[config.mk]
export PLATFORM = asap7
export DESIGN_NAME = train_led_rx_pwm
export DESIGN_NICKNAME = d
export VERILOG_FILES = /design/src/rtl/train_led_rx_pwm.sv
export SDC_FILE = /design/constraint.sdc
export NUM_CORES = 1
export LEC_CHECK = 0
export BUFFER_PORTS_ARGS = -buffer_cell BUFx2_ASAP7_75t_R
export CORE_ASPECT_RATIO = 1.5
export CORE_UTILIZATION = 46
export CORNER = TC
export CTS_CLUSTER_SIZE = 25
export DETAILED_ROUTE_END_ITERATION = 12
export GPL_TIMING_DRIVEN = 0
export PLACE_DENSITY = 0.69
export SETUP_SLACK_MARGIN = 40.0
export SLEW_MARGIN = 15
export SYNTH_ARGS = -nofsm -noshare
export SYNTH_HDL_FRONTEND = slang
export SYNTH_SLANG_ARGS = --single-unit
[constraint.sdc]
# times in ps, capacitances in fF
create_clock -name clk -period 310 [get_ports clk]
set_input_delay 46.5 -clock clk [delete_from_list [all_inputs] [get_ports clk]]
set_output_delay 46.5 -clock clk [all_outputs]
set_load 2 [all_outputs]
[src/rtl/train_led_rx_pwm.sv]
// Daisy-chain LED node: captures one frame of pulse-width-coded duty bits from din,
// regenerates every later bit on dout, and drives CHANNELS PWM outputs.
module train_led_rx_pwm #(
   parameter int unsigned CHANNELS     = 3,
   parameter int unsigned PWM_BITS     = 4,
   parameter int unsigned BIT_CYCLES   = 12,
   parameter int unsigned START_FILT   = 2,
   parameter int unsigned SAMPLE_POINT = 6,
   parameter int unsigned IDLE_RESET   = 96,
   parameter int unsigned IDLE_W       = 8
) (
   input  logic                clk,
   input  logic                rst,
   input  logic                din,
   output logic                dout,
   output logic [CHANNELS-1:0] led,
   output logic                frame_done,
   output logic                fwd_mode
);
   localparam int unsigned PH_W       = $clog2(BIT_CYCLES);
   localparam int unsigned FRAME_BITS = CHANNELS * PWM_BITS;
   localparam int unsigned BC_W       = $clog2(FRAME_BITS + 1);

   localparam logic [PH_W-1:0]   PH_TOP    = PH_W'(BIT_CYCLES - 1);
   localparam logic [PH_W-1:0]   PH_FILT   = PH_W'(START_FILT);
   localparam logic [PH_W-1:0]   PH_SAMPLE = PH_W'(SAMPLE_POINT);
   localparam logic [PH_W-1:0]   PH_DROP   = PH_W'(BIT_CYCLES - 2);
   localparam logic [BC_W-1:0]   BC_LAST   = BC_W'(FRAME_BITS - 1);
   localparam logic [IDLE_W-1:0] IDLE_HIT  = IDLE_W'(IDLE_RESET);

   typedef enum logic {MODE_RX = 1'b0, MODE_FWD = 1'b1} mode_e;

   mode_e                 mode_q, mode_d;
   logic [1:0]            sync_q, sync_d;
   logic [PH_W-1:0]       ph_q, ph_d;
   logic [FRAME_BITS-1:0] shift_q, shift_d;
   logic [BC_W-1:0]       bcnt_q, bcnt_d;
   logic [IDLE_W-1:0]     idle_q, idle_d;
   logic [FRAME_BITS-1:0] shadow_q, shadow_d;
   logic [FRAME_BITS-1:0] active_q, active_d;
   logic [PWM_BITS-1:0]   cnt_q, cnt_d;
   logic [CHANNELS-1:0]   led_q, led_d;
   logic                  dout_q, dout_d;
   logic                  frame_done_q, frame_done_d;
   logic                  din_s;
   logic                  sample;

   assign din_s      = sync_q[1];
   assign sample     = (ph_q == PH_SAMPLE);
   assign dout       = dout_q;
   assign led        = led_q;
   assign frame_done = frame_done_q;
   assign fwd_mode   = (mode_q == MODE_FWD);

   // State register
   always_ff @(posedge clk or posedge rst) begin
      if (rst) begin
         mode_q       <= MODE_RX;
         sync_q       <= '0;
         ph_q         <= '0;
         shift_q      <= '0;
         bcnt_q       <= '0;
         idle_q       <= '0;
         shadow_q     <= '0;
         active_q     <= '0;
         cnt_q        <= '0;
         led_q        <= '0;
         dout_q       <= 1'b0;
         frame_done_q <= 1'b0;
      end else begin
         mode_q       <= mode_d;
         sync_q       <= sync_d;
         ph_q         <= ph_d;
         shift_q      <= shift_d;
         bcnt_q       <= bcnt_d;
         idle_q       <= idle_d;
         shadow_q     <= shadow_d;
         active_q     <= active_d;
         cnt_q        <= cnt_d;
         led_q        <= led_d;
         dout_q       <= dout_d;
         frame_done_q <= frame_done_d;
      end
   end

   // Next-state: bit timing, capture/forward mode, idle timer and PWM
   always_comb begin
      mode_d       = mode_q;
      sync_d       = {sync_q[0], din};
      ph_d         = ph_q;
      shift_d      = shift_q;
      bcnt_d       = bcnt_q;
      idle_d       = idle_q;
      shadow_d     = shadow_q;
      active_d     = active_q;
      cnt_d        = cnt_q + 1'b1;
      led_d        = led_q;
      dout_d       = dout_q;
      frame_done_d = 1'b0;

      // Once past the start filter a bit slot runs to completion regardless of din_s
      if (ph_q >= PH_FILT && ph_q < PH_TOP) begin
         ph_d = ph_q + 1'b1;
      end else if (din_s && ph_q < PH_FILT) begin
         ph_d = ph_q + 1'b1;
      end else if (!din_s) begin
         ph_d = '0;
      end

      unique case (mode_q)
         MODE_RX: begin
            dout_d = 1'b0;
            if (sample) begin
               shift_d = {shift_q[FRAME_BITS-2:0], din_s};
               bcnt_d  = bcnt_q + 1'b1;
               if (bcnt_q == BC_LAST) begin
                  shadow_d     = shift_d;
                  frame_done_d = 1'b1;
                  mode_d       = MODE_FWD;
               end
            end
         end
         MODE_FWD: begin
            if (ph_q == PH_FILT) begin
               dout_d = 1'b1;
            end else if (sample) begin
               dout_d = din_s;
            end else if (ph_q == PH_DROP) begin
               dout_d = 1'b0;
            end
         end
         default: mode_d = MODE_RX;
      endcase

      if (ph_q <= PH_FILT) begin
         idle_d = (idle_q == '1) ? idle_q : idle_q + 1'b1;
      end else begin
         idle_d = '0;
      end

      // A quiet line ends the session; an unfinished frame is simply dropped
      if (idle_q == IDLE_HIT) begin
         mode_d = MODE_RX;
         bcnt_d = '0;
      end

      if (cnt_q == '1) begin
         active_d = shadow_q;
      end
      for (int i = 0; i < CHANNELS; i++) begin
         led_d[i] = (cnt_q < active_q[FRAME_BITS-1-i*PWM_BITS -: PWM_BITS]);
      end
   end
endmodule

[asap7_excerpts/config.mk]
# Some lines of asap7/config.mk
# A value set with ?= is a default, which the design's own settings replace.
export DONT_USE_CELLS          = *x1p*_ASAP7* *xp*_ASAP7*
export DONT_USE_CELLS          += SDF* ICG*
export IO_PLACER_H             ?= M4
export IO_PLACER_V             ?= M5
export MIN_ROUTING_LAYER       ?= M2
export MIN_CLK_ROUTING_LAYER   ?= M4
export MAX_ROUTING_LAYER       ?= M7
[asap7_excerpts/tech.lef]
# Some lines of asap7/lef/asap7_tech_1x_201209.lef
LAYER M2
  TYPE ROUTING ;
  DIRECTION HORIZONTAL ;
  WIDTH 0.018 ;
  PITCH 0.045 0.036 ;
END M2
LAYER M3
  TYPE ROUTING ;
  DIRECTION VERTICAL ;
  PITCH 0.036 ;
  WIDTH 0.018 ;
END M3
LAYER M4
  TYPE ROUTING ;
  DIRECTION HORIZONTAL ;
  PITCH 0.048 ;
  WIDTH 0.024 ;
END M4
LAYER M5
  TYPE ROUTING ;
  DIRECTION VERTICAL ;
  PITCH 0.048 ;
  WIDTH 0.024 ;
END M5
LAYER M6
  TYPE ROUTING ;
  DIRECTION HORIZONTAL ;
  PITCH 0.064 ;
  WIDTH 0.032 ;
END M6
LAYER M7
  TYPE ROUTING ;
  DIRECTION VERTICAL ;
  PITCH 0.064 ;
  WIDTH 0.032 ;
  TYPE ROUTING ;
  DIRECTION VERTICAL ;
END M7
# Some lines of asap7/lef/asap7sc7p5t_28_R_1x_220121a.lef
SITE asap7sc7p5t
  CLASS CORE ;
  SIZE 0.054 BY 0.270 ;
END asap7sc7p5t
[asap7_excerpts/setRC.tcl]
# Some lines of asap7/setRC.tcl
# kohm/um and fF/um, for estimates until the routed wires are extracted.
set_layer_rc -layer M2 -resistance 4.62311E-02 -capacitance 1.84542E-01
set_layer_rc -layer M3 -resistance 3.63251E-02 -capacitance 1.53955E-01
set_layer_rc -layer M4 -resistance 2.03083E-02 -capacitance 1.89434E-01
set_layer_rc -layer M5 -resistance 1.93005E-02 -capacitance 1.71593E-01
set_layer_rc -layer M6 -resistance 1.18619E-02 -capacitance 1.76146E-01
set_layer_rc -layer M7 -resistance 1.25311E-02 -capacitance 1.47030E-01
set_wire_rc -signal -resistance 3.23151E-02 -capacitance 1.73323E-01
set_wire_rc -clock -resistance 5.13971E-02 -capacitance 1.44549E-01
[asap7_excerpts/cells.lib]
/* Parts of the Liberty data used for synthesis and timing (excerpt, values as in the source). It
   holds, for a selection of cell families, the type with the most instances after synthesis of the
   first run. It also covers part of the worst setup path after layout of the first run. Some of
   that path's arcs have their delay table, in full. All files have the units and conditions of the
   first. Other cells, attributes and tables are omitted. */
/* asap7/lib/NLDM/asap7sc7p5t_AO_RVT_TT_nldm_211120.lib.gz */
library (asap7sc7p5t_AO_RVT_TT_nldm_211120) {
  delay_model : table_lookup;
  capacitive_load_unit (1,ff);
  leakage_power_unit : "1pW";
  time_unit : "1ps";
  voltage_unit : "1V";
  nom_temperature : 25;
  nom_voltage : 0.7;
  operating_conditions (PVT_0P7V_25C) {
    process : 1;
    temperature : 25;
    voltage : 0.7;
  }
  cell (AOI21x1_ASAP7_75t_R) {
    area : 0.11664;
    leakage_power () {
      value : 126.959;
    }
    pin (Y) {
      direction : output;
      function : "(!A1 * !B) + (!A2 * !B)";
      max_capacitance : 23.04;
    }
    pin (A1) {
      direction : input;
      capacitance : 1.11252;
      rise_capacitance : 1.09883;
      fall_capacitance : 1.11252;
    }
    pin (A2) {
      direction : input;
      capacitance : 0.963289;
      rise_capacitance : 0.963289;
      fall_capacitance : 0.962465;
    }
    pin (B) {
      direction : input;
      capacitance : 1.13437;
      rise_capacitance : 1.13437;
      fall_capacitance : 1.1324;
    }
  }
}
/* asap7/lib/NLDM/asap7sc7p5t_INVBUF_RVT_TT_nldm_220122.lib.gz */
library (asap7sc7p5t_INVBUF_RVT_TT_nldm_211120) {
  cell (INVx1_ASAP7_75t_R) {
    area : 0.04374;
    leakage_power () {
      value : 51.1588;
    }
    pin (Y) {
      direction : output;
      function : "!A";
      max_capacitance : 46.08;
    }
    pin (A) {
      direction : input;
      capacitance : 0.619928;
      rise_capacitance : 0.619928;
      fall_capacitance : 0.619647;
    }
  }
}
/* asap7/lib/NLDM/asap7sc7p5t_SEQ_RVT_TT_nldm_220123.lib */
library (asap7sc7p5t_SEQ_RVT_TT_nldm_220123) {
  cell (DFFASRHQNx1_ASAP7_75t_R) {
    area : 0.37908;
    leakage_power () {
      value : 288.555;
    }
    pin (QN) {
      direction : output;
      function : "IQN";
      max_capacitance : 46.08;
    }
    pin (CLK) {
      direction : input;
      capacitance : 0.462899;
      rise_capacitance : 0.462899;
      fall_capacitance : 0.461096;
    }
    pin (D) {
      direction : input;
      capacitance : 0.561679;
      rise_capacitance : 0.561679;
      fall_capacitance : 0.558755;
    }
    pin (RESETN) {
      direction : input;
      capacitance : 0.73979;
      rise_capacitance : 0.73979;
      fall_capacitance : 0.737324;
    }
    pin (SETN) {
      direction : input;
      capacitance : 1.07945;
      rise_capacitance : 1.07724;
      fall_capacitance : 1.07945;
    }
    ff (IQN,IQNN) {
      clear : "!SETN";
      clocked_on : "CLK";
      next_state : "!D";
      preset : "!RESETN";
    }
  }
}
/* asap7/lib/NLDM/asap7sc7p5t_SIMPLE_RVT_TT_nldm_211120.lib.gz */
library (asap7sc7p5t_SIMPLE_RVT_TT_nldm_211120) {
  lu_table_template (delay_template_7x7_x1) {
    variable_1 : input_net_transition;
    variable_2 : total_output_net_capacitance;
  }
  cell (AND2x2_ASAP7_75t_R) {
    area : 0.08748;
    leakage_power () {
      value : 149.786;
    }
    pin (Y) {
      direction : output;
      function : "(A * B)";
      max_capacitance : 92.16;
    }
    pin (A) {
      direction : input;
      capacitance : 0.483326;
      rise_capacitance : 0.483326;
      fall_capacitance : 0.470103;
    }
    pin (B) {
      direction : input;
      capacitance : 0.526322;
      rise_capacitance : 0.526025;
      fall_capacitance : 0.526322;
    }
  }
  cell (NAND2x1_ASAP7_75t_R) {
    area : 0.08748;
    leakage_power () {
      value : 91.2355;
    }
    pin (Y) {
      direction : output;
      function : "(!A) + (!B)";
      max_capacitance : 46.08;
    }
    pin (A) {
      direction : input;
      capacitance : 0.990183;
      rise_capacitance : 0.990183;
      fall_capacitance : 0.953971;
    }
    pin (B) {
      direction : input;
      capacitance : 0.990331;
      rise_capacitance : 0.988843;
      fall_capacitance : 0.990331;
    }
  }
  cell (NOR3x2_ASAP7_75t_R) {
    area : 0.2916;
    pin (Y) {
      direction : output;
      function : "(!A * !B * !C)";
      max_capacitance : 92.16;
      timing () {
        related_pin : "C";
        timing_sense : negative_unate;
        timing_type : combinational;
        cell_rise (delay_template_7x7_x1) {
          index_1 ("5, 10, 20, 40, 80, 160, 320");
          index_2 ("1.44, 2.88, 5.76, 11.52, 23.04, 46.08, 92.16");
          values ( \
            "12.25, 15.1724, 20.9265, 32.3426, 55.1275, 100.612, 191.582", \
            "13.7097, 16.6431, 22.4165, 33.8504, 56.6273, 102.135, 193.109", \
            "15.9975, 19.035, 24.8371, 36.2898, 59.1034, 104.605, 195.559", \
            "19.0341, 22.4728, 28.8302, 40.5325, 63.308, 108.853, 199.869", \
            "22.8087, 26.9339, 34.3221, 47.3751, 71.1116, 116.78, 207.833", \
            "26.4453, 31.983, 41.2857, 57.0135, 84.0632, 131.96, 223.193", \
            "28.2067, 35.9803, 48.9857, 69.3658, 102.296, 157.346, 253.647" \
          );
        }
      }
    }
    pin (A) {
      direction : input;
      capacitance : 2.66285;
      rise_capacitance : 2.66285;
      fall_capacitance : 2.65501;
    }
    pin (B) {
      direction : input;
      capacitance : 2.60414;
      rise_capacitance : 2.50222;
      fall_capacitance : 2.60414;
    }
    pin (C) {
      direction : input;
      capacitance : 2.40228;
      rise_capacitance : 2.28919;
      fall_capacitance : 2.40228;
    }
  }
  cell (OR3x1_ASAP7_75t_R) {
    area : 0.08748;
    pin (Y) {
      direction : output;
      function : "(A) + (B) + (C)";
      max_capacitance : 46.08;
      timing () {
        related_pin : "C";
        timing_sense : positive_unate;
        timing_type : combinational;
        cell_fall (delay_template_7x7_x1) {
          index_1 ("5, 10, 20, 40, 80, 160, 320");
          index_2 ("0.72, 1.44, 2.88, 5.76, 11.52, 23.04, 46.08");
          values ( \
            "27.9606, 31.5357, 37.4773, 47.77, 66.8839, 104.335, 178.991", \
            "29.074, 32.6708, 38.621, 48.8835, 68.0187, 105.477, 180.134", \
            "31.1625, 34.7543, 40.6799, 50.9759, 70.111, 107.56, 182.219", \
            "34.8504, 38.4776, 44.4442, 54.7112, 73.8859, 111.315, 185.969", \
            "40.131, 43.9123, 50.0861, 60.5315, 79.814, 117.305, 191.944", \
            "47.9471, 51.9898, 58.5046, 69.3361, 88.8213, 126.511, 201.259", \
            "60.1479, 64.6324, 71.6151, 82.9485, 102.859, 140.383, 215.225" \
          );
        }
      }
    }
    pin (A) {
      direction : input;
      capacitance : 0.591509;
      rise_capacitance : 0.591509;
      fall_capacitance : 0.589412;
    }
    pin (B) {
      direction : input;
      capacitance : 0.553062;
      rise_capacitance : 0.541743;
      fall_capacitance : 0.553062;
    }
    pin (C) {
      direction : input;
      capacitance : 0.553348;
      rise_capacitance : 0.540973;
      fall_capacitance : 0.553348;
    }
  }
}
Use of the excerpt's cells after synthesis of the first run
cells by type
  library cell                   count  total area (um^2)
  DFFASRHQNx1                    63     23.882
  AOI21x1                        33     3.849
  INVx1                          29     1.268
  AND2x2                         25     2.187
  NAND2x1                        16     1.400
  OR3x1                          5      0.437
  NOR3x2                         1      0.292
  types not in the excerpt (31)  95     10.337
  all cells                      267    43.653

Slew, load and delay along the final worst setup path of the first run
Loads are pin plus wire capacitance. Wire resistance can move a delay away from a plain table lookup.

start of the path
  kind = flip-flop to flip-flop
  launch clock arrival = 61.0 ps

arc by arc
  library cell  pins       edge in and out  input wire delay (ps)  input transition (ps)  fanout  load capacitance (fF)  arc delay (ps)
  DFFASRHQNx1   CLK to QN  rise to fall     0.0                    21.3                   5       3.76                   76.6
  OR5x1         C to Y     fall to fall     0.3                    45.2                   5       4.08                   67.5
  OR3x1         C to Y     fall to fall     0.3                    41.8                   3       4.68                   50.9
  NOR3x2        C to Y     fall to rise     0.4                    40.5                   5       3.78                   24.4
  OR2x2         A to Y     rise to rise     0.4                    34.7                   1       0.67                   26.4

at the end point
  data arrival time = 308.2 ps
  data required time = 353.5 ps
  path slack = 45.4 ps

==> flow_summary.json, run 1 <==
{
  "status": "completed",
  "hpwl_um": 496,
  "irDropWorstVdd_v": 0.00455,
  "clock_sinks": 63,
  "cp_data_arrival_time_ps": 308,
  "cts_made_buffers": 9,
  "synth_compound_area_share_pct": 18.7,
  "syn_inst": 267,
  "drt-pass1-iter-count": 4,
  "rsz0062_at_grt": "no",
  "startpoint_type": "flop",
  "worstMarginPinSlew_ps": 91.2,
  "dr_wl_m4_um": 36,
  "wl_per_cell_um": 1.45,
  "setup_viol": 0,
  "end_kind": "flop",
  "period_needed_ps": 265,
  "portBuffers": 8,
  "synth_comb_area_leader": "compound AO/OA/AOI/OAI gates",
  "syn_area_um2": 43.7,
  "ys_types": 38,
  "critPathKind": "reg -> reg",
  "grt_pass1_vias": 2486,
  "drv_cap": 0,
  "root_buffer": "BUFx4",
  "layout_common_cells": "DFFASRHQNx1 (63), TIEHIx1 (63), AOI21x1 (33)",
  "setup_tns_ps": 0,
  "die_x_um": 9.95,
  "syn2layout_area_growth_pct": 19.6,
  "wl_um": 646,
  "clk_latency_ps": 61,
  "routed_via_density": 5.82,
  "fin_util_pct": 57.0,
  "finalClockSkew_ps": 3.61,
  "die_h_um": 13.9,
  "n_fill_cell": 518,
  "diodes": 0,
  "worst_ep_required_time_ps": 354,
  "ant_nets": 0,
  "yosys_warnings": 1,
  "core_um2": 91.5,
  "synth_xor_area_share_pct": 1.84,
  "htreeDepth": 3,
  "cp_max_fo": 5,
  "seq_area_um2": 23.9,
  "post-route-period-util_pct": 85.4,
  "die_area_um2": 139,
  "grt_overflow": 0,
  "max_freq_mhz": 3780,
  "hold_path_class": "in -> async",
  "power.total_mw": 0.724,
  "place.gp.congestion": 0.549,
  "holdWs_ps": 18.0,
  "yosysSeqAreaShare_pct": 54.7,
  "track_usage_pct": 6.30,
  "syn_area_per_cell_um2": 0.163,
  "wl_m2_um": 219,
  "leakage_nw": 37.4,
  "multi_input_area_um2": 17.2,
  "hold_violations": 0,
  "num_io_pins": 9,
  "grt_max_degree": 26,
  "start_util_pct": 47.7,
  "powerDensity_mw_per_mm2": 13900,
  "slew_violations": 0,
  "drt-initial-drc-count": 32,
  "synth_adder_area_share_pct": 0.601,
  "grt_pass1_wl_um": 1110,
  "cts_max_path_buffers": 2,
  "post_route_cells_drive_above_1_share_pct": 29.0,
  "drc": 0,
  "final_cells": 445,
  "synth_simple_gate_area_share_pct": 18.4,
  "route.m3.wl_um": 376,
  "cts_tree": "built",
  "clk_pin_slew_worst_paths_ps": 21,
  "synth_seq_cells": 63,
  "slew_headroom_pct": 71.5,
  "layout.nets": 357,
  "cts_resized": 0,
  "num_vias": 2590,
  "placedCellCount": 425,
  "fp-row-count": 43
}
-- metal layers --
metal / global-route usage [%] / vias to the layer above / share of wire (%)
M5: 2.43 / 0 / 2.2
M2: 11.5 / 1478 / 34
M7: 0 / - / 0
M3: 14.6 / 85 / 58
M1: - / 1013 / -
M4: 1.83 / 14 / 5.6
M6: 0 / 0 / 0
-- final timing paths --
kind                       depth (start not counted)    endpoint  slack [ps]       from
setup / recovery                                   4   idle_q[4]          45  idle_q[2]
max in group asynchronous                          5  shift_q[2]         191        rst
hold / removal                                     3   bcnt_q[2]          18        rst
hold reg to reg                                    1   sync_q[1]          47  sync_q[0]
setup reg to reg                                   4   idle_q[4]          45  idle_q[2]
min in group clk                                   3   sync_q[0]          18        din
-- flip-flops by register name, indices dropped and copies added (netlist names) --
| signal | count |
|---|---|
| idle_q | 8 |
| frame_done | 1 |
| dout | 1 |
| fwd_mode | 1 |
| cnt_q | 4 |
| active_q | 12 |
| bcnt_q | 4 |
| shadow_q | 12 |
| led | 3 |
| ph_q | 4 |
| shift_q | 11 |
| sync_q | 2 |
-- through the flow --
stage	cell area (um2)	setup WS, ps
3_3_place_gp	49.5	35.5
4_1_cts	52.1	47.8
6_report	52.2	45.4
5_1_grt	52.2	42.0
3_5_place_dp	50.1	47.4
2_1_floorplan	46.4	64.5
-- synthesized netlist by cell type, drive strengths merged --
cell       count  area share, %
OA21           9            2.1
AND5           1           0.67
BUF           10            2.3
AO221          1           0.33
XNOR2          2           0.73
INV           32            3.3
DFFASRHQN     63             55
AO32           2           0.53
OAI21          4            1.1
NOR3           1           0.67
AO21          10            2.1
AO31           1           0.53
OAI22          2           0.67
AOI22          1           0.33
XOR2           3            1.1
NOR2           4           0.80
AND2          25            5.0
TIEHI          1           0.10
AOI21         33            8.8
OA22           1           0.33
NAND2         17            3.5
OR5            4            1.1
OR2            3           0.60
MAJ            2           0.60
OR3            6            1.2
OR4            2           0.47
AND4           2           0.47
AO222          2           0.80
AND3          19            3.8
OA211          4            1.1
-- timing repair --
item	4_1_cts	5_1_grt
setup endpoints to repair	0	9
setup buffers	0	1
hold endpoints to repair	1	1
hold buffers	2	1
-- kinds of logic (layout without fill, tap and decap cells) --
group | Yosys count | in the layout
DFF | 63 | 63
buffers and inverters | 42 | 72
xor gates and xnor gates | 5 | 5
and+or+nand+nor | 84 | 84
other | 1 | 63
adders and majority gates | 2 | 2
AOI/OAI and AO/OA | 70 | 70
-- layout make-up --
type	instances	share of cell area [%]
flip-flops and latches	63	45.7
multi-input cells	161	33.0
tie cells	63	5.28
well taps	86	4.80
repair buffers	14	2.93
clock buffers	12	2.82
inverters	32	2.82
plain buffers	10	1.95
clock inverters	4	0.614
-- where the power goes --
| group | leakage, nW | switching (mW) | internal, mW | total (mW) |
|---|---|---|---|---|
| combinational | 25.3 | 0.120 | 0.115 | 0.235 |
| sequential | 9.86 | 0.0516 | 0.257 | 0.309 |
| clock | 2.22 | 0.0873 | 0.0924 | 0.180 |
-- critical path, stage by stage, from the launching register on --
cell         delay [ps]
DFFASRHQNx1          77
OR5x1                67
OR3x1                51
NOR3x2               24
OR2x2                26
Note: power is estimated with default switching activity, not from simulation.
==> run 2, diff against run 1 <==
--- a/config.mk
+++ b/config.mk
@@ -13,8 +13,9 @@
 export DETAILED_ROUTE_END_ITERATION = 12
 export GPL_TIMING_DRIVEN = 0
 export PLACE_DENSITY = 0.69
+export REMOVE_ABC_BUFFERS = 1
 export SETUP_SLACK_MARGIN = 40.0
-export SLEW_MARGIN = 15
+export SLEW_MARGIN = 40
 export SYNTH_ARGS = -nofsm -noshare
 export SYNTH_HDL_FRONTEND = slang
 export SYNTH_SLANG_ARGS = --single-unit
==> run 2 against run 1 <==
Largest power group unchanged; design area barely moved; sequential share of layout area barely moved; fmax rose by 1.0%; critical path depth did not move; count of clock-buffer cells in the layout rose by 3; sequential power rose by 3%; critical endpoint unchanged; register-to-register slack improved by 3 ps; critical path type unchanged; power rose by 3.0%.
==> flow_summary.json, run 2 (same netlist as run 1, synthesis figures left out) <==
{
  "grt_pass1_vias": 2634,
  "die_h_um": 13.9,
  "worstMarginPinSlew_ps": 96.8,
  "rsz0062_at_grt": "no",
  "track_usage_pct": 6.51,
  "cts_made_buffers": 9,
  "setup_viol": 0,
  "hold_path_class": "in -> reg",
  "multi_input_area_um2": 17.5,
  "n_fill_cell": 499,
  "portBuffers": 8,
  "cpPeakStageDelay_ps": 77,
  "syn2layout_area_growth_pct": 19.5,
  "post_route_cells_drive_above_1_share_pct": 29.0,
  "wl_per_cell_um": 1.46,
  "status": "completed",
  "finalClockSkew_ps": 3.66,
  "worst_ep_required_time_ps": 357,
  "dr_wl_m4_um": 29,
  "wl_um": 644,
  "num_io_pins": 9,
  "drv_cap": 0,
  "leakage_nw": 36.9,
  "slew_violations": 0,
  "power.total_mw": 0.745,
  "clock_sinks": 63,
  "cts_tree": "built",
  "period_needed_ps": 262,
  "route.m3.wl_um": 381,
  "layout.nets": 353,
  "path_cells": "OR5x1 > OR3x1 > NOR3x2 > OR2x2",
  "slowest_stage": "DFFASRHQNx1",
  "worst_slack_ps": 48.1,
  "cp_data_arrival_time_ps": 309,
  "drc": 0,
  "place.gp.congestion": 0.532,
  "holdWs_ps": 18.4,
  "layout_common_cells": "DFFASRHQNx1 (63), TIEHIx1 (63), AOI21x1 (33)",
  "fp-row-count": 43,
  "end_kind": "flop",
  "startpoint_type": "flop",
  "wl_m2_um": 217,
  "grt_pass1_wl_um": 1160,
  "dpl_worst_slack_ps": 14.3,
  "critPathKind": "reg -> reg",
  "start_util_pct": 47.7,
  "hold_violations": 0,
  "powerDensity_mw_per_mm2": 14300,
  "drt-pass1-iter-count": 2,
  "fin_util_pct": 57.0,
  "irDropWorstVdd_v": 0.00495,
  "clk_pin_slew_worst_paths_ps": 20,
  "seq_area_um2": 23.9,
  "grt_max_degree": 30,
  "root_buffer": "BUFx4",
  "slew_headroom_pct": 69.7,
  "die_x_um": 9.95,
  "cp_max_fo": 5,
  "drt-initial-drc-count": 37,
  "hpwl_um": 452,
  "htreeDepth": 3,
  "ant_nets": 0,
  "cts_max_path_buffers": 2,
  "max_freq_mhz": 3820,
  "core_um2": 91.5,
  "die_area_um2": 139,
  "post-route-period-util_pct": 84.5,
  "clk_latency_ps": 61,
  "num_vias": 2600,
  "grt_overflow": 0,
  "reg.largest.list": "active_q: 12 flops, shadow_q: 12 flops, shift_q: 11 flops",
  "diodes": 0,
  "routed_via_density": 5.90,
  "setup_tns_ps": 0
}
run 2: metrics by stage:
step | cell area [um2] | cells
finish | 52.2 | 441
global route | 52.2 | 441
CTS | 51.9 | 438
detailed placement | 49.1 | 415
global placement | 48.4 | 413
floorplan | 45.3 | 319
run 2: final cells by class:
type / count / share of cell area, %
Clock inverter: 1 / 0.140
Tie cell: 63 / 5.28
Tap cell: 86 / 4.81
Timing Repair Buffer: 19 / 3.86
Multi-Input combinational cell: 162 / 33.4
Sequential cell: 63 / 45.8
Clock buffer: 15 / 3.83
Inverter: 32 / 2.88
run 2: final timing paths:
check / start / endpoint / slack [ps] / cells past startpoint
setup / recovery: idle_q[3] / idle_q[4] / 48 / 4
hold / removal: din / sync_q[0] / 18 / 3
setup reg to reg: idle_q[3] / idle_q[4] / 48 / 4
hold reg to reg: sync_q[0] / sync_q[1] / 48 / 1
max in group asynchronous: rst / led[0] / 203 / 6
min in group asynchronous: rst / sync_q[0] / 20 / 4
run 2: what timing repair did:
item	4_1_cts	5_1_grt
hold buffers	3	1
setup endpoints to repair	18	20
pin swaps	2	1
setup buffers	3	2
gates resized for setup	2	2
endpoints found under the hold margin	10	1
cloned	1	0
run 2: routing by layer:
| metal | up-vias | part of all wire, % | global-route usage [%] |
|---|---|---|---|
| M1 | 1009 | - | - |
| M2 | 1509 | 34 | 11.7 |
| M3 | 69 | 59 | 15.2 |
| M4 | 13 | 4.5 | 2.24 |
| M5 | 0 | 2.3 | 2.28 |
| M6 | 0 | 0 | 0 |
| M7 | - | 0 | 0 |
run 2: power breakdown:
| group | internal, mW | switching, mW |
|---|---|---|
| clock | 0.120 | 0.0831 |
| combinational | 0.111 | 0.112 |
| sequential | 0.258 | 0.0613 |
| total | 0.489 | 0.257 |
run 2: worst max-delay path, delay by kind of cell, from the launching register on:
kind             cells  cell delay [ps]
AND/OR/NAND/NOR      4              169
flip-flops           1               77
==> run 3, diff against run 2 <==
--- a/config.mk
+++ b/config.mk
@@ -12,7 +12,7 @@
 export CTS_CLUSTER_SIZE = 25
 export DETAILED_ROUTE_END_ITERATION = 12
 export GPL_TIMING_DRIVEN = 0
-export PLACE_DENSITY = 0.69
+export PLACE_DENSITY = 0.71
 export REMOVE_ABC_BUFFERS = 1
 export SETUP_SLACK_MARGIN = 40.0
 export SLEW_MARGIN = 40
==> constraint.sdc (replaced) <==
# times in ps, capacitances in fF
create_clock -name clk -period 240 [get_ports clk]
set_input_delay 36 -clock clk [delete_from_list [all_inputs] [get_ports clk]]
set_output_delay 36 -clock clk [all_outputs]
set_load 2 [all_outputs]
==> run 3 against run 2 <==
Sequential power is 23% higher; fmax is 9.9% higher; non-clock buffer count up 47; cell count is 11% higher; register-to-register slack lost 46 ps; power rose by 41%; flip-flop and latch count unchanged; setup slack got worse by 46 ps; clock power increased by 9%; largest power group is now combinational cells; highest routed layer unchanged.
==> flow_summary.json, run 3 (same netlist as run 1, synthesis figures left out) <==
{
  "status": "completed",
  "grt_pass1_vias": 2855,
  "leakage_nw": 47.7,
  "rrSetupSlack_ps": 2,
  "die_x_um": 9.95,
  "start_util_pct": 47.7,
  "reg.largest.list": "active_q: 12 flops, shadow_q: 12 flops, shift_q: 11 flops",
  "worst_ep_required_time_ps": 283,
  "post-route-period-util_pct": 99.3,
  "hold_end": "sync_q[0]",
  "fp-row-count": 43,
  "reg2reg_from": "idle_q[4]",
  "cp_data_arrival_time_ps": 281,
  "wl_um": 788,
  "cts_tree": "built",
  "die_h_um": 13.9,
  "hold_violations": 0,
  "whs_path_depth": 3,
  "clock_sinks": 63,
  "clk_pin_slew_worst_paths_ps": 20,
  "drt-pass1-iter-count": 2,
  "holdWs_ps": 7.59,
  "grt_pass1_wl_um": 1280,
  "place.gp.congestion": 0.533,
  "track_usage_pct": 7.37,
  "rsz0062_at_grt": "yes",
  "die_area_um2": 139,
  "timing.rr.end": "idle_q[3]",
  "powerDensity_mw_per_mm2": 18200,
  "max_freq_mhz": 4190,
  "layout.nets": 403,
  "cts_made_buffers": 9,
  "cp_max_fo": 5,
  "critPathKind": "reg -> reg",
  "placedCellCount": 415,
  "num_vias": 2936,
  "drv_cap": 0,
  "startpoint_type": "flop",
  "grt_max_degree": 28,
  "core_um2": 91.5,
  "diodes": 0,
  "hold_path_class": "in -> reg",
  "htreeDepth": 3,
  "clk_latency_ps": 61,
  "ant_nets": 0,
  "finalClockSkew_ps": 3.96,
  "grt_overflow": 0,
  "irDropWorstVdd_v": 0.00757,
  "num_io_pins": 9,
  "hpwl_um": 451,
  "post_route_cells_drive_above_1_share_pct": 39.9,
  "layout_common_cells": "DFFASRHQNx1 (63), TIEHIx1 (63), BUFx3 (40)",
  "hp-start": "din",
  "slew_headroom_pct": 80.4,
  "syn2layout_area_growth_pct": 32.6,
  "n_fill_cell": 444,
  "drc": 0,
  "period_needed_ps": 238,
  "rr_worst_depth": 4,
  "routed_via_density": 5.99,
  "end_kind": "flop",
  "final_cells": 490,
  "setup_viol": 0,
  "slew_violations": 0,
  "wl_per_cell_um": 1.61,
  "drt-initial-drc-count": 22,
  "worstMarginPinSlew_ps": 62.8,
  "portBuffers": 8,
  "root_buffer": "BUFx4",
  "cts_max_path_buffers": 2
}
[run 3: worst max-delay path by stage]
| stage | from | to | slack [ps] | depth (start not counted) |
|---|---|---|---|---|
| 3_3_place_gp | ph_q[1] | shadow_q[11] | -53 | 4 |
| 3_5_place_dp | ph_q[3] | bcnt_q[3] | -55 | 4 |
| 4_1_cts | idle_q[0] | idle_q[4] | 6 | 4 |
| 5_1_grt | idle_q[2] | idle_q[4] | -0.09 | 4 |
| 2_1_floorplan | ph_q[3] | bcnt_q[3] | -35 | 4 |
| 6_report | idle_q[4] | idle_q[3] | 2 | 4 |
[run 3: timing repair]
action                                  CTS  global route
setup buffers                            42             9
hold buffers                              4             0
endpoints found under the hold margin    12             0
endpoints found under the setup margin   55            58
gates cloned                              5             0
pin swaps                                20             8
gates resized for setup                  23            12
[run 3: area by class of cell]
| cell class | instances | area [um2] | area share [%] |
|---|---|---|---|
| Sequential cell | 63 | 23.9 | 41.3 |
| Multi-Input combinational cell | 165 | 18.6 | 32.1 |
| Timing Repair Buffer | 66 | 6.91 | 11.9 |
| Tie cell | 63 | 2.76 | 4.76 |
| Tap cell | 86 | 2.51 | 4.33 |
| Clock buffer | 15 | 1.66 | 2.87 |
| Inverter | 32 | 1.57 | 2.72 |
[run 3: layer usage]
layer	track usage [%]	vias to the layer above	wire, um
M7	0	-	0
M6	0	0	0
M5	3.27	0	21
M4	1.30	17	38
M3	17.7	112	473
M2	13.2	1693	255
M1	-	1114	-
[run 3: worst max-delay path, stage by stage, from the launching register on]
cell         delay [ps]
DFFASRHQNx1          65
OR5x1                63
OR3x1                45
NOR3x2               23
OR3x2                23
[run 3: report_power, final]
group          leakage (nW)  total [mW]  switching, mW  internal (mW)
Combinational          35.9       0.440          0.208          0.232
Sequential             9.86       0.392         0.0593          0.333
Clock                  2.00       0.222          0.101          0.121
[run 3: metrics by stage]
| stage | util (%) | total power, mW | setup WS [ps] | cell area (um2) | setup TNS (ps) |
|---|---|---|---|---|---|
| 2_1_floorplan | - | 0.644 | -34.6 | 45.3 | -506 |
| 3_3_place_gp | 52.9 | 0.677 | -53.1 | 48.4 | -2202 |
| 3_5_place_dp | 53.6 | 0.686 | -54.7 | 49.1 | -1258 |
| 4_1_cts | 61.7 | 1.02 | 6.19 | 56.5 | 0 |
| 5_1_grt | 63.2 | 1.09 | -0.0891 | 57.9 | -0.0891 |
| 6_report | 63.2 | 1.05 | 1.59 | 57.9 | 0 |
